===== src/rtl/rv32i_types.sv =====
// Shared types for the memory-side path: cacheline/word types and the arbiter state.
package rv32i_types;

    typedef logic [31:0]  rv32i_word;
    typedef logic [255:0] llc_cacheline;

    typedef enum logic [1:0] {
        IDLE   = 2'b00,
        I_BUSY = 2'b01,
        D_BUSY = 2'b10
    } arb_state_t;

    // Request/grant vector bit positions and last_grant encoding
    localparam int unsigned REQ_I = 0;
    localparam int unsigned REQ_D = 1;
    localparam logic GNT_I = 1'b0;
    localparam logic GNT_D = 1'b1;

endpackage


===== src/rtl/rr_grant2.sv =====
// Two-way round-robin tie-break: a lone requester always wins, a tie goes to the
// side that did not win last. last_grant only moves when advance is high.
module rr_grant2
    import rv32i_types::*;
(
    input  logic       clk,
    input  logic       rst,
    input  logic [1:0] req,
    input  logic       advance,
    output logic [1:0] gnt
);

    logic last_grant;

    always_comb begin
        gnt = 2'b00;
        case (req)
            2'b01:   gnt = 2'b01;
            2'b10:   gnt = 2'b10;
            2'b11:   gnt = (last_grant == GNT_D) ? 2'b01 : 2'b10;
            default: gnt = 2'b00;
        endcase
    end

    // Reset to D so that I wins the first tie
    always_ff @(posedge clk or posedge rst) begin
        if (rst) begin
            last_grant <= GNT_D;
        end else if (advance && (gnt != 2'b00)) begin
            last_grant <= gnt[REQ_D] ? GNT_D : GNT_I;
        end
    end

endmodule


===== src/rtl/cache_arbiter.sv =====
// Arbitrates Icache line reads and Dcache line reads/writebacks onto a single
// cacheline adaptor; one transaction at a time, downstream driven from latched copies.
module cache_arbiter
    import rv32i_types::*;
(
    input  logic         clk,
    input  logic         rst,

    input  logic         i_pmem_read,
    input  rv32i_word    i_pmem_address,
    output llc_cacheline i_pmem_rdata,
    output logic         i_pmem_resp,

    input  logic         d_pmem_read,
    input  logic         d_pmem_write,
    input  rv32i_word    d_pmem_address,
    input  llc_cacheline d_pmem_wdata,
    output llc_cacheline d_pmem_rdata,
    output logic         d_pmem_resp,

    output logic         pmem_read,
    output logic         pmem_write,
    output rv32i_word    pmem_address,
    output llc_cacheline pmem_wdata,
    input  llc_cacheline pmem_rdata,
    input  logic         pmem_resp
);

    arb_state_t   state;
    arb_state_t   state_next;
    rv32i_word    hold_addr;
    llc_cacheline hold_wdata;
    logic         hold_write;
    logic [1:0]   req;
    logic [1:0]   gnt;
    logic         idle;

    assign idle           = (state == IDLE);
    assign req[REQ_I]     = i_pmem_read;
    assign req[REQ_D]     = d_pmem_read | d_pmem_write;

    rr_grant2 u_rr_grant2 (
        .clk     (clk),
        .rst     (rst),
        .req     (req),
        .advance (idle),
        .gnt     (gnt)
    );

    always_comb begin
        state_next = state;
        case (state)
            IDLE: begin
                if (gnt[REQ_I])      state_next = I_BUSY;
                else if (gnt[REQ_D]) state_next = D_BUSY;
            end
            I_BUSY, D_BUSY: begin
                if (pmem_resp) state_next = IDLE;
            end
            default: state_next = IDLE;
        endcase
    end

    always_ff @(posedge clk or posedge rst) begin
        if (rst) begin
            state <= IDLE;
        end else begin
            state <= state_next;
        end
    end

    // Holding registers load only on a grant, so requester changes while busy are ignored
    always_ff @(posedge clk or posedge rst) begin
        if (rst) begin
            hold_addr  <= '0;
            hold_wdata <= '0;
            hold_write <= 1'b0;
        end else if (idle && gnt[REQ_I]) begin
            hold_addr  <= i_pmem_address;
            hold_wdata <= '0;
            hold_write <= 1'b0;
        end else if (idle && gnt[REQ_D]) begin
            hold_addr  <= d_pmem_address;
            hold_wdata <= d_pmem_wdata;
            hold_write <= d_pmem_write;
        end
    end

    assign pmem_read    = !idle && !hold_write;
    assign pmem_write   = !idle && hold_write;
    assign pmem_address = hold_addr;
    assign pmem_wdata   = hold_wdata;

    assign i_pmem_rdata = pmem_rdata;
    assign d_pmem_rdata = pmem_rdata;
    assign i_pmem_resp  = (state == I_BUSY) && pmem_resp;
    assign d_pmem_resp  = (state == D_BUSY) && pmem_resp;

endmodule

===== config.mk =====
export PLATFORM = ihp-sg13g2
export DESIGN_NAME = cache_arbiter
export DESIGN_NICKNAME = d
export VERILOG_FILES = /design/src/rtl/rv32i_types.sv /design/src/rtl/rr_grant2.sv /design/src/rtl/cache_arbiter.sv
export SDC_FILE = /design/constraint.sdc
export NUM_CORES = 1
export LEC_CHECK = 0
export BUFFER_PORTS_ARGS = -buffer_cell sg13g2_buf_2
export CAP_MARGIN = 20
export CORE_AREA = 18 18 462 465
export CTS_BUF_LIST = sg13g2_buf_16
export CTS_CLUSTER_SIZE = 5
export DETAILED_ROUTE_END_ITERATION = 10
export DIE_AREA = 0 0 480 483
export PLACE_DENSITY = 0.41
export SETUP_SLACK_MARGIN = 0.05
export SYNTH_ARGS = -nofsm -noshare
export SYNTH_HDL_FRONTEND = slang
export SYNTH_SLANG_ARGS = --single-unit

===== constraint.sdc =====
create_clock -name clk -period 6.9 [get_ports clk]
set_input_delay 1.035 -clock clk [delete_from_list [all_inputs] [get_ports clk]]
set_output_delay 1.035 -clock clk [all_outputs]
set_load 0.03 [all_outputs]

Word level (Yosys, flattened, before mapping)
Index checks and enable logic that the tools add are counted.
- eq/ne operators: 7
- bitwise operators: 1
- reduce and logical (&&, ||, !) cells: 14
- mux-type cells: 13
- operators by type and width (kind ; count):
    $mux 256 ; 2
    $mux 32 ; 2
    $mux 2 ; 4
    $logic_and 1x1->1 ; 7
    $eq 2x2->1 const B ; 3
    $pmux 2 s3 ; 1
    $eq 2x1->1 const B ; 2
    $pmux 2 s2 ; 1
    $reduce_bool 2->1 ; 2
    $mux 1 ; 3
    $ne 3x3->1 const B ; 1
    $logic_not 1->1 ; 2
    $logic_not 2->1 ; 1
    $ne 2x2->1 const B ; 1
    $reduce_and 2->1 ; 1
    $reduce_or 2->1 ; 1
    $or 1x1->1 ; 1
- register bits: 292
- input bits: 582

Longest topological paths before layout
Gate-level depths: netlist (run 1).
- depth after elaboration: 6
- mapped depth: 7

Hierarchy
From an unflattened synthesis (run 1), not the netlist that was laid out.
- cells, all modules: 1909
- area, all modules: 28551.0 um^2
- modules (own cells, without submodules) (module ; instances ; area each (um^2) ; cells each ; seq. area each (um^2)):
    cache_arbiter ; 1 ; 28436.7 ; 1900 ; 14255.7
    rr_grant2 ; 1 ; 114.3 ; 9 ; 49.0

Worst setup path before layout (run 1)
No wires, ideal clock.
- path kind: in2out
- start: input pmem_resp
- end: output i_pmem_resp
- data arrival time: 1.272 ns
- data required time: 5.865 ns
- path slack: 4.593 ns
- buffers on the path: 0
- cell stages on the path: 2
- cells stage by stage: inv_1 -> nor2_1
- cells in the longest elaborated chain, start to end: 1
- ends and longest elaborated chain (what ; RTL line ; source):
    start, declared ; cache_arbiter.sv:26 ; input logic pmem_resp
    $logic_and 1x1->1 ; cache_arbiter.sv:96 ; assign i_pmem_resp = (state == I_BUSY) && pmem_resp;
    end, declared ; cache_arbiter.sv:12 ; output logic i_pmem_resp,
No other way between the ends.

Worst setup path in the final report (run 1)
- start: input i_pmem_read
- end: register hold_wdata[251] (netlist: pmem_wdata[251])
- cells in the longest elaborated chain, start to end: 4
- elaborated cells between the ends (all ways): 8
- classes of those cells: eq/ne (3); mux (2); reduce/logical (3)
- ends and longest elaborated chain (what ; RTL line ; source):
    start, declared ; cache_arbiter.sv:9 ; input logic i_pmem_read,
    $eq 2x2->1 / $eq 2x1->1 (equally long branches) ; rr_grant2.sv:17 ; case (req)
    $pmux 2 s3 (*) ; rr_grant2.sv:17 ;
    $logic_and 1x1->1 (on tied branches) ; cache_arbiter.sv:78, cache_arbiter.sv:82 ;
    $mux 256 / $reduce_bool 2->1 (equally long branches) ; - ;
    end signal, assigned ; cache_arbiter.sv:84 ; hold_wdata <= d_pmem_wdata;
    end, declared ; cache_arbiter.sv:32 ; llc_cacheline hold_wdata;
Mark *: on every way between the ends. The rest lies on a longest branch, timed or not.
A chain may end at the register's enable or synchronous reset.

==> results.py, run 1 <==
metrics = {
    "drt": {
        "drtPass1Iterations": 4,
        "wl_per_cell_um": 60.37,
        "wl_mm": 109.4,
        "via_per_inst": 6.073,
        "wl_metal2_mm": 41.76,
        "route.detailed.drc": 0,
        "dr_wl_metal4_mm": 1.146,
        "vias": 11010,
        "drtAntennaViolNets": 0,
        "top_layer": "Metal5",
        "wl_metal3_mm": 60.63,
        "drt-initial-drc-count": 474,
    },
    "logic_synthesis": {
        "synth_area_mm2": 0.02545,
        "synthesis.nets": 2126,
        "yosys_warnings": 1,
        "syn_inst": 1544,
        "ys_seq_elements": 292,
        "post_synth.cell_area_avg_um2": 16.49,
        "ys_seq_area_share_pct": 56.22,
        "synth_cell_types": 23,
    },
    "clock_network": {
        "numCtsBuffers": 76,
        "post-cts-setup-buffer-count": 0,
        "clk_latency_ps": 360,
        "clk_pin_slew_ps": 20,
        "root_buffer": "buf_16",
        "cts_tree": "done",
        "cts_hold_buf": 0,
        "cts.sinks": 292,
        "cts.repair.resized": 0,
        "clk_path_buf_depth": 3,
        "cts_max_level": 4,
    },
    "die": {
        "taps": 0,
        "row_count": 118,
        "die_area_mm2": 0.2318,
        "die_x_um": 480,
        "start_util_pct": 12.87,
        "fp.dieH_um": 483,
        "io_pins": 1386,
        "fp.coreArea_mm2": 0.1978,
    },
    "layout": {
        "layout_commonest_cell": "buf_2",
        "drive_above_1_share_pct": 38.84,
        "syn_to_final_growth_pct": 18.61,
        "layout_common_cells": "buf_2, dfrbpq_1, inv_1",
        "multiInputGateArea_mm2": 0.003906,
        "register_area_mm2": 0.01430,
        "fillers": 14420,
        "final_cells": 1813,
        "fin_area_mm2": 0.03019,
        "fin_nets": 2388,
    },
    "placed_design": {
        "gp_congestion": 0.5864,
        "dpl.hpwl_mm": 94.59,
        "dp_slack_ps": 3545,
        "numPortBuffers": 617,
        "place_area_mm2": 0.02649,
        "dp_cells": 1728,
    },
    "grt": {
        "grt_pass1_vias": 12370,
        "grt-ovfl-total": 0,
        "grt_pass1_wl_mm": 138.3,
        "grt_max_degree": 17,
        "grt_usage_pct": 5.903,
        "antenna_found_initial": 5,
    },
    "min_path": {
        "hold_path_startpoint": "pmem_address[29]",
        "whs_endpoint": "pmem_address[29]",
        "hp-class": "flip-flop to flip-flop",
        "min_path_cells": 2,
    },
    "critical_path": {
        "worstSetupStartpointType": "input pin",
        "r2r-end": "pmem_wdata[251]",
        "ff2ff_setup_slack_ps": 4560,
        "r2r_start": "u_rr_grant2.last_grant",
        "path_max_fanout": 8,
        "arrival_ps": 3140,
        "cp-end-kind": "flip-flop",
        "worstRegToRegCells": 10,
        "crit_path_start": "i_pmem_read",
        "crit_required_ps": 7120,
        "worst-setup-path-type": "input pin to flip-flop",
    },
    "timing": {
        "slew_viol_final": 0,
        "setup_ws_ps": 3980,
        "rsz0062_at_grt": "false",
        "skew_ps": 53.54,
        "hold_viol": 0,
        "finalSetupViolCount": 0,
        "period_share_pct": 42.32,
        "final.min_clock_period_ps": 2920,
        "fmax_ghz": 0.3424,
        "slew_headroom_pct": 78.93,
        "fanout_violations": 1,
        "fin_setup_tns_ps": 0,
        "tightest_slew_ps": 528.4,
    },
    "power": {
        "ir_drop_mv": 2.904,
        "leakage_nw": 10660,
        "power.density_mw_per_mm2": 282.3,
    },
    "run_status": {
        "violations": "max-fanout violations",
        "status": "finished, violations left",
    },
    "run": {
        "max_cap_violations": 0,
    },
}
-- Yosys cell counts (all sizes together) --
master  count  area share, %
a21o        1          0.050
a21oi      33            1.2
a22oi     287             12
and2        1          0.036
and3        1          0.050
buf       585             22
dfrbpq    292             56
inv       290            6.2
nand2      32           0.91
nand2b      2          0.093
nand3       2          0.071
nor2        6           0.19
nor2b       5           0.18
nor3        1          0.036
nor4        1          0.086
o21ai       5           0.18
-- layer usage --
metal   track usage, %  up-vias
Metal5           1.224        -
Metal3           11.89      243
Metal4          0.2923       96
Metal2           9.832     5407
Metal1               -     5264
-- power by group --
part           internal, mW  switching (mW)  total, mW
clock network          1.70           0.702       2.41
registers              3.32           0.283       3.60
logic                 0.793            1.72       2.51
-- critical path, cell delays in order --
cell and delay, ps:
buf_2 80, nor2b_1 80, nor4_2 440, buf_1 350
buf_1 230, buf_1 200, buf_1 180, buf_1 180
buf_1 190, a22oi_1 110, inv_1 50
-- worst max path at each step --
stage,depth (start not counted),end,slack [ps]
finish,11,pmem_wdata[251],3980
global placement,11,pmem_wdata[253],3590
global route,11,pmem_wdata[9],3880
floorplan,1,hold_write,730
detailed placement,11,pmem_wdata[251],3550
CTS,11,pmem_wdata[9],4000
-- layout make-up --
class	count	share of cell area (%)
sequential	292	47.38
timing repair buffer	769	22.19
multi-input combinational	377	12.94
clock buffer	81	12.17
inverter	290	5.228
antenna	3	0.05409
clock inverter	1	0.03606
-- kinds of logic after synthesis --
family                 after synthesis  share of synthesized area (%)
buffers and inverters              875                          28.47
AND/OR/NAND/NOR                     51                          1.647
AO/OA/AOI/OAI                      326                          13.66
flip-flops                         292                          56.22
-- per-stage QoR --
stage	utilization, %	power, mW	hold slack, ps
6_report	15.26	8.522	280.6
5_1_grt	15.26	8.972	301.6
3_5_place_dp	13.39	6.193	277.6
2_1_floorplan	-	5.669	285.6
3_3_place_gp	13.39	6.208	277.1
4_1_cts	15.25	8.628	284.6
-- sequential cells by signal (all words and copies together) (netlist names) --
signal,count
pmem_wdata,256
pmem_address,32
state,2
hold_write,1
u_rr_grant2.last_grant,1
Note: power is estimated with default switching activity, not from simulation.
==> run 2, diff against run 1 <==
--- a/config.mk
+++ b/config.mk
@@ -7,12 +7,12 @@
 export LEC_CHECK = 0
 export BUFFER_PORTS_ARGS = -buffer_cell sg13g2_buf_2
 export CAP_MARGIN = 20
-export CORE_AREA = 18 18 462 465
+export CORE_AREA = 18 18 459 462
 export CTS_BUF_LIST = sg13g2_buf_16
 export CTS_CLUSTER_SIZE = 5
 export DETAILED_ROUTE_END_ITERATION = 10
-export DIE_AREA = 0 0 480 483
-export PLACE_DENSITY = 0.41
+export DIE_AREA = 0 0 477 480
+export PLACE_DENSITY = 0.43
 export SETUP_SLACK_MARGIN = 0.05
 export SYNTH_ARGS = -nofsm -noshare
 export SYNTH_HDL_FRONTEND = slang
==> constraint.sdc (replaced) <==
create_clock -name clk -period 2.5 [get_ports clk]
set_input_delay 0.375 -clock clk [delete_from_list [all_inputs] [get_ports clk]]
set_output_delay 0.375 -clock clk [all_outputs]
set_load 0.03 [all_outputs]
==> run 2 against run 1 <==
Effect of this change: the flow still finishes with violations (max-fanout violations); routed wire length decreased by 1.9%; global-route usage about the same; via count up 1.0%; critical path depth fell by 3; clock skew fell by 28 ps; critical path type is now flip-flop to flip-flop; largest power group unchanged.
==> results.py, run 2 (same netlist as run 1, synthesis figures left out) <==
metrics = {
    "critical_path": {
        "worst-setup-path-type": "flip-flop to flip-flop",
        "crit_required_ps": 2710,
        "critPathMaxStageDelay_ps": 220,
        "path_delay_family": "buffers and inverters",
        "arrival_ps": 1720,
        "crit_chain": "nor2_2, nand2b_2, buf_8, buf_1, buf_1, buf_1, a21oi_1, a22oi_1",
        "cp-end-kind": "flip-flop",
        "crit_path_frequent_cell": "buf_1",
        "worstSetupStartpointType": "flip-flop",
        "worst-path-buf-inv": 4,
        "crit_path_top_delay_cell": "dfrbpq_1",
        "path_max_fanout": 8,
    },
    "layout": {
        "largest_reg_flops": 256,
        "final_cells": 1830,
        "syn_to_final_growth_pct": 19.50,
        "fin_nets": 2408,
        "drive_above_1_share_pct": 39.51,
        "antenna_cells": 0,
        "fillers": 14240,
        "layout_commonest_cell": "buf_2",
        "utilization_pct": 15.61,
        "layout_common_cells": "buf_2, dfrbpq_1, inv_1",
    },
    "timing": {
        "final.min_clock_period_ps": 1510,
        "fanout_violations": 1,
        "slew_headroom_pct": 89.02,
        "hold_viol": 0,
        "period_share_pct": 60.38,
        "fin_setup_tns_ps": 0,
        "fmax_ghz": 0.6624,
        "rsz0062_at_grt": "false",
        "finalSetupViolCount": 0,
        "slew_viol_final": 0,
        "skew_ps": 25.36,
        "hold_slack_ps": 210.1,
        "tightest_slew_ps": 275.3,
    },
    "run": {
        "max_cap_violations": 0,
    },
    "min_path": {
        "hp-class": "input pin to flip-flop",
    },
    "clock_network": {
        "cts_max_level": 4,
        "cts_tree": "done",
        "cts.repair.resized": 0,
        "post-cts-setup-buffer-count": 0,
        "cts.sinks": 292,
        "clk_latency_ps": 340,
        "clk_pin_slew_ps": 20,
        "clk_path_buf_depth": 3,
        "numCtsBuffers": 76,
        "root_buffer": "buf_16",
    },
    "drt": {
        "wl_mm": 107.3,
        "drt-initial-drc-count": 427,
        "wl_per_cell_um": 58.66,
        "drtPass1Iterations": 4,
        "route.detailed.drc": 0,
        "vias": 11120,
        "drtAntennaViolNets": 0,
        "via_per_inst": 6.077,
    },
    "die": {
        "fp.coreArea_mm2": 0.1949,
        "die_x_um": 477,
        "die_area_mm2": 0.2290,
        "io_pins": 1386,
        "taps": 0,
        "row_count": 117,
        "start_util_pct": 13.06,
        "fp.dieH_um": 480,
    },
    "grt": {
        "grt_pass1_wl_mm": 136.4,
        "grt-ovfl-total": 0,
        "antenna_found_initial": 1,
        "grt_max_degree": 17,
        "grt_usage_pct": 5.854,
        "grt_pass1_vias": 12680,
    },
    "placed_design": {
        "numPortBuffers": 617,
        "dpl.hpwl_mm": 92.86,
        "dp_cells": 1747,
        "gp_congestion": 0.6172,
    },
    "power": {
        "ir_drop_mv": 7.181,
        "power.density_mw_per_mm2": 769.5,
        "leakage_nw": 10460,
    },
    "run_status": {
        "status": "finished, violations left",
        "violations": "max-fanout violations",
    },
}
==> run 2: path summary, 6_finish.rpt <==
| kind | startpoint | end | slack, ps | cells past startpoint |
|---|---|---|---|---|
| max | state[0] | pmem_address[4] | 990 | 8 |
| min | d_pmem_address[18] | pmem_address[18] | 210 | 3 |
| max reg2reg | state[0] | pmem_address[4] | 990 | 8 |
| min reg2reg | pmem_address[6] | pmem_address[6] | 300 | 2 |
| max in group asynchronous | rst | pmem_wdata[146] | 1380 | 5 |
| min in group asynchronous | rst | pmem_wdata[32] | 400 | 3 |
==> run 2: metrics by stage <==
step / setup slack (ps) / instance area (µm²) / power [mW]
after global placement: 734.0 / 26720 / 16.99
after detailed placement: 710.8 / 26720 / 16.98
final: 990.4 / 30420 / 23.41
after CTS: 711.7 / 30420 / 23.63
after floorplan: 642.0 / 25460 / 15.54
after global routing: 652.8 / 30420 / 24.53
==> run 2: cell type report <==
cell class	instances	area, µm²	share of cell area [%]
inverter	290	1584	5.207
clock buffer	81	3674	12.08
multi-input combinational	377	3906	12.84
sequential	292	14300	47.03
clock inverter	1	10.89	0.03579
timing repair buffer	789	6938	22.81
==> run 2: layer usage <==
layer	vias up	part of all wire [%]	wire length [µm]	GRT usage, %
Metal4	122	1.3	1391	0.2645
Metal5	-	6.0	6424	1.284
Metal1	5289	-	-	-
Metal3	267	55	59390	11.85
Metal2	5442	37	40140	9.581
==> run 2: worst reg2reg max path, stage by stage (launching register included) <==
cell	delay, ps
dfrbpq_1	220
nor2_2	170
nand2b_2	220
buf_8	150
buf_1	150
buf_1	170
buf_1	160
a21oi_1	90
a22oi_1	60
==> run 2: power by group <==
group / switching (mW) / internal [mW] / total (mW)
Combinational: 4.67 / 2.28 / 6.95
Sequential: 0.733 / 9.15 / 9.89
Clock: 1.86 / 4.69 / 6.57
==> run 2: repair_timing <==
item,4_1_cts,5_1_grt
endpoints found under the hold margin,1,0
setup endpoints to repair,0,0
hold buffers,1,0
==> run 3, diff against run 2 <==
--- a/config.mk
+++ b/config.mk
@@ -5,14 +5,15 @@
 export SDC_FILE = /design/constraint.sdc
 export NUM_CORES = 1
 export LEC_CHECK = 0
+export ABC_AREA = 1
 export BUFFER_PORTS_ARGS = -buffer_cell sg13g2_buf_2
 export CAP_MARGIN = 20
-export CORE_AREA = 18 18 459 462
+export CORE_AREA = 18 18 451 454
 export CTS_BUF_LIST = sg13g2_buf_16
 export CTS_CLUSTER_SIZE = 5
 export DETAILED_ROUTE_END_ITERATION = 10
-export DIE_AREA = 0 0 477 480
-export PLACE_DENSITY = 0.43
+export DIE_AREA = 0 0 469 472
+export PLACE_DENSITY = 0.44
 export SETUP_SLACK_MARGIN = 0.05
 export SYNTH_ARGS = -nofsm -noshare
 export SYNTH_HDL_FRONTEND = slang
==> constraint.sdc (replaced) <==
create_clock -name clk -period 1.3 [get_ports clk]
set_input_delay 0.195 -clock clk [delete_from_list [all_inputs] [get_ports clk]]
set_output_delay 0.195 -clock clk [all_outputs]
set_load 0.03 [all_outputs]
==> run 3 against run 2 <==
Effect of this change: the run still ends with max-fanout violations unresolved; power rose by 120%; critical endpoint is now pmem_wdata[18]; sequential cell count unchanged; clock power increased by 95%; largest power group unchanged; first-iteration DRC count is 35% higher; global-route usage increased by 2.1 points; worst hold slack got worse by 160 ps; largest cell class unchanged; clock skew is 2.3 ps lower; cell count up 31%; combinational power grew to 2.5 times the previous value.
==> results.py, run 3 <==
metrics = {
    "timing": {
        "tightest_slew_ps": 256.6,
        "slew_headroom_pct": 89.77,
        "fmax_ghz": 0.7907,
        "rsz0062_at_grt": "true",
        "slew_viol_final": 0,
        "fin_setup_tns_ps": 0,
        "hold_viol": 0,
        "fanout_violations": 1,
        "setup_ws_ps": 35.35,
        "finalSetupViolCount": 0,
        "final.min_clock_period_ps": 1265,
        "period_share_pct": 97.28,
        "skew_ps": 23.11,
    },
    "drt": {
        "wl_mm": 139.3,
        "via_per_inst": 5.670,
        "wl_metal3_mm": 71.94,
        "wl_per_cell_um": 58.18,
        "drtPass1Iterations": 5,
        "route.detailed.drc": 0,
        "vias": 13580,
        "drtAntennaViolNets": 0,
        "dr_wl_metal4_mm": 4.977,
        "drt-initial-drc-count": 577,
        "wl_metal2_mm": 57.77,
    },
    "layout": {
        "syn_to_final_growth_pct": 35.47,
        "layout_common_cells": "buf_2, inv_1, dfrbpq_1",
        "antenna_cells": 0,
        "largest_reg_flops": 256,
        "utilization_pct": 19.26,
        "multiInputGateArea_mm2": 0.005837,
        "layout_commonest_cell": "buf_2",
        "register_area_mm2": 0.01430,
        "drive_above_1_share_pct": 33.82,
        "fin_nets": 2973,
        "fillers": 13460,
        "final_cells": 2395,
    },
    "logic_synthesis": {
        "ys.flop_type": "dfrbpq_1",
        "synth_common_cells": "buf_1, inv_1, dfrbpq_1, o21ai_1, nand2_1",
        "ys_seq_area_share_pct": 53.53,
        "synth.area.top_cells": "dfrbpq_1, buf_1, o21ai_1",
        "synth_largest_area_cell": "dfrbpq_1",
        "ys_seq_elements": 292,
        "yosys_warnings": 1,
        "synth_top_area_share_pct": 53.53,
        "yosysMostFrequentCell": "buf_1",
        "synthesis.nets": 2494,
        "synth_cell_types": 15,
        "synth_area_mm2": 0.02672,
        "post_synth.cell_area_avg_um2": 13.98,
        "syn_inst": 1912,
    },
    "die": {
        "start_util_pct": 14.22,
        "die_area_mm2": 0.2214,
        "fp.coreArea_mm2": 0.1880,
        "taps": 0,
        "row_count": 115,
        "io_pins": 1386,
        "fp.dieH_um": 472,
        "die_x_um": 469,
    },
    "clock_network": {
        "cts_max_level": 4,
        "clk_path_buf_depth": 3,
        "cts_tree": "done",
        "root_buffer": "buf_16",
        "cts.sinks": 292,
        "clk_latency_ps": 340,
        "numCtsBuffers": 76,
        "clk_pin_slew_ps": 20,
    },
    "grt": {
        "grt-ovfl-total": 0,
        "grt_max_degree": 17,
        "grt_usage_pct": 7.916,
        "antenna_found_initial": 3,
        "grt_pass1_vias": 14760,
        "grt_pass1_wl_mm": 175.0,
    },
    "critical_path": {
        "cp-end-kind": "flip-flop",
        "worstSetupStartpointType": "input pin",
        "crit_path_top_delay_cell": "dlygate4sd3_1",
        "crit_path_frequent_cell": "buf_8",
        "critPathMaxStageDelay_ps": 360,
        "arrival_ps": 1470,
        "crit_required_ps": 1510,
        "path_max_fanout": 8,
        "crit_chain": "dlygate4sd3_1, buf_2, nor2_2, a21oi_2, buf_8, buf_8, buf_4, buf_8, buf_4, buf_1, o21ai_1",
        "worst-setup-path-type": "input pin to flip-flop",
    },
    "run_status": {
        "status": "finished, violations left",
        "violations": "max-fanout violations",
    },
    "placed_design": {
        "dp_slack_ps": -207.8,
        "dp_cells": 2157,
        "gp_congestion": 0.6553,
        "dpl.hpwl_mm": 121.4,
        "numPortBuffers": 617,
    },
    "power": {
        "leakage_nw": 9738,
        "ir_drop_mv": 33.60,
        "p_total_mw": 50.74,
        "power.density_mw_per_mm2": 1402,
    },
    "min_path": {
        "hp-class": "input pin to flip-flop",
    },
    "run": {
        "max_cap_violations": 0,
    },
}
run 3: changes by cell type after synthesis, sizes merged, moves of 2 or more:
cell / change
nor2b: -5
nand3: +141
inv: +39
nand2: +217
buf: +14
a22oi: -287
nand2b: -2
o21ai: +255
run 3: final timing paths:
check / startpoint / to / slack [ps] / depth (start not counted)
worst max-delay path: d_pmem_write / pmem_wdata[18] / 40 / 11
max in group asynchronous: rst / pmem_wdata[131] / 580 / 5
worst min register to register: pmem_wdata[158] / pmem_wdata[158] / 280 / 2
worst max register to register: state[0] / pmem_wdata[12] / 90 / 10
worst min-delay path: d_pmem_wdata[154] / pmem_wdata[154] / 50 / 3
min in group asynchronous: rst / pmem_wdata[44] / 200 / 3
run 3: kinds of logic (layout without fill, tap and decap cells):
family | count (synthesis) | count (layout) | synth area share (%)
AO/OA/AOI/OAI | 293 | 293 | 9.946
buffers and inverters | 928 | 1411 | 24.65
flip-flops | 292 | 292 | 53.53
AND/OR/NAND/NOR | 399 | 399 | 11.87
run 3: cell type report:
class                   instances  share of cell area [%]
flip-flops and latches        292                   39.51
inverters                     329                   5.027
clock inverters                 1                 0.03007
repair buffers               1000                   29.16
multi-input cells             692                   16.12
clock buffers                  81                   10.15
run 3: metal layers:
metal / global-route usage, % / vias up / part of all wire (%)
Metal2: 14.72 / 6503 / 41
Metal5: 0.9441 / - / 3.3
Metal3: 14.85 / 382 / 52
Metal4: 1.041 / 108 / 3.6
Metal1: - / 6586 / -
run 3: worst max-delay path, delay by kind of cell:
kind                   cells  cell delay [ps]
AO/OA/AOI/OAI              2              170
buffers and inverters      8              990
AND/OR/NAND/NOR            1              110
run 3: repair_timing:
item / in CTS / in global routing
setup buffers: 0 / 1
setup endpoints to repair: 33 / 74
hold buffers: 142 / 13
resized for setup: 5 / 15
pin swaps: 0 / 1
hold endpoints to repair: 142 / 14
run 3: power breakdown:
part	total [mW]	switching [mW]	internal, mW
registers	20.3	1.78	18.5
clock network	12.8	3.80	9.03
logic	17.6	11.6	6.02
total	50.7	17.2	33.6
run 3: stage by stage:
| stage | cell area [µm²] | hold WS [ps] |
|---|---|---|
| 2_1_floorplan | 26740 | 276.3 |
| 3_3_place_gp | 29890 | 277.7 |
| 3_5_place_dp | 29920 | 281.6 |
| 4_1_cts | 35940 | 0.07225 |
| 5_1_grt | 36200 | 1.486 |
| 6_report | 36200 | 54.92 |
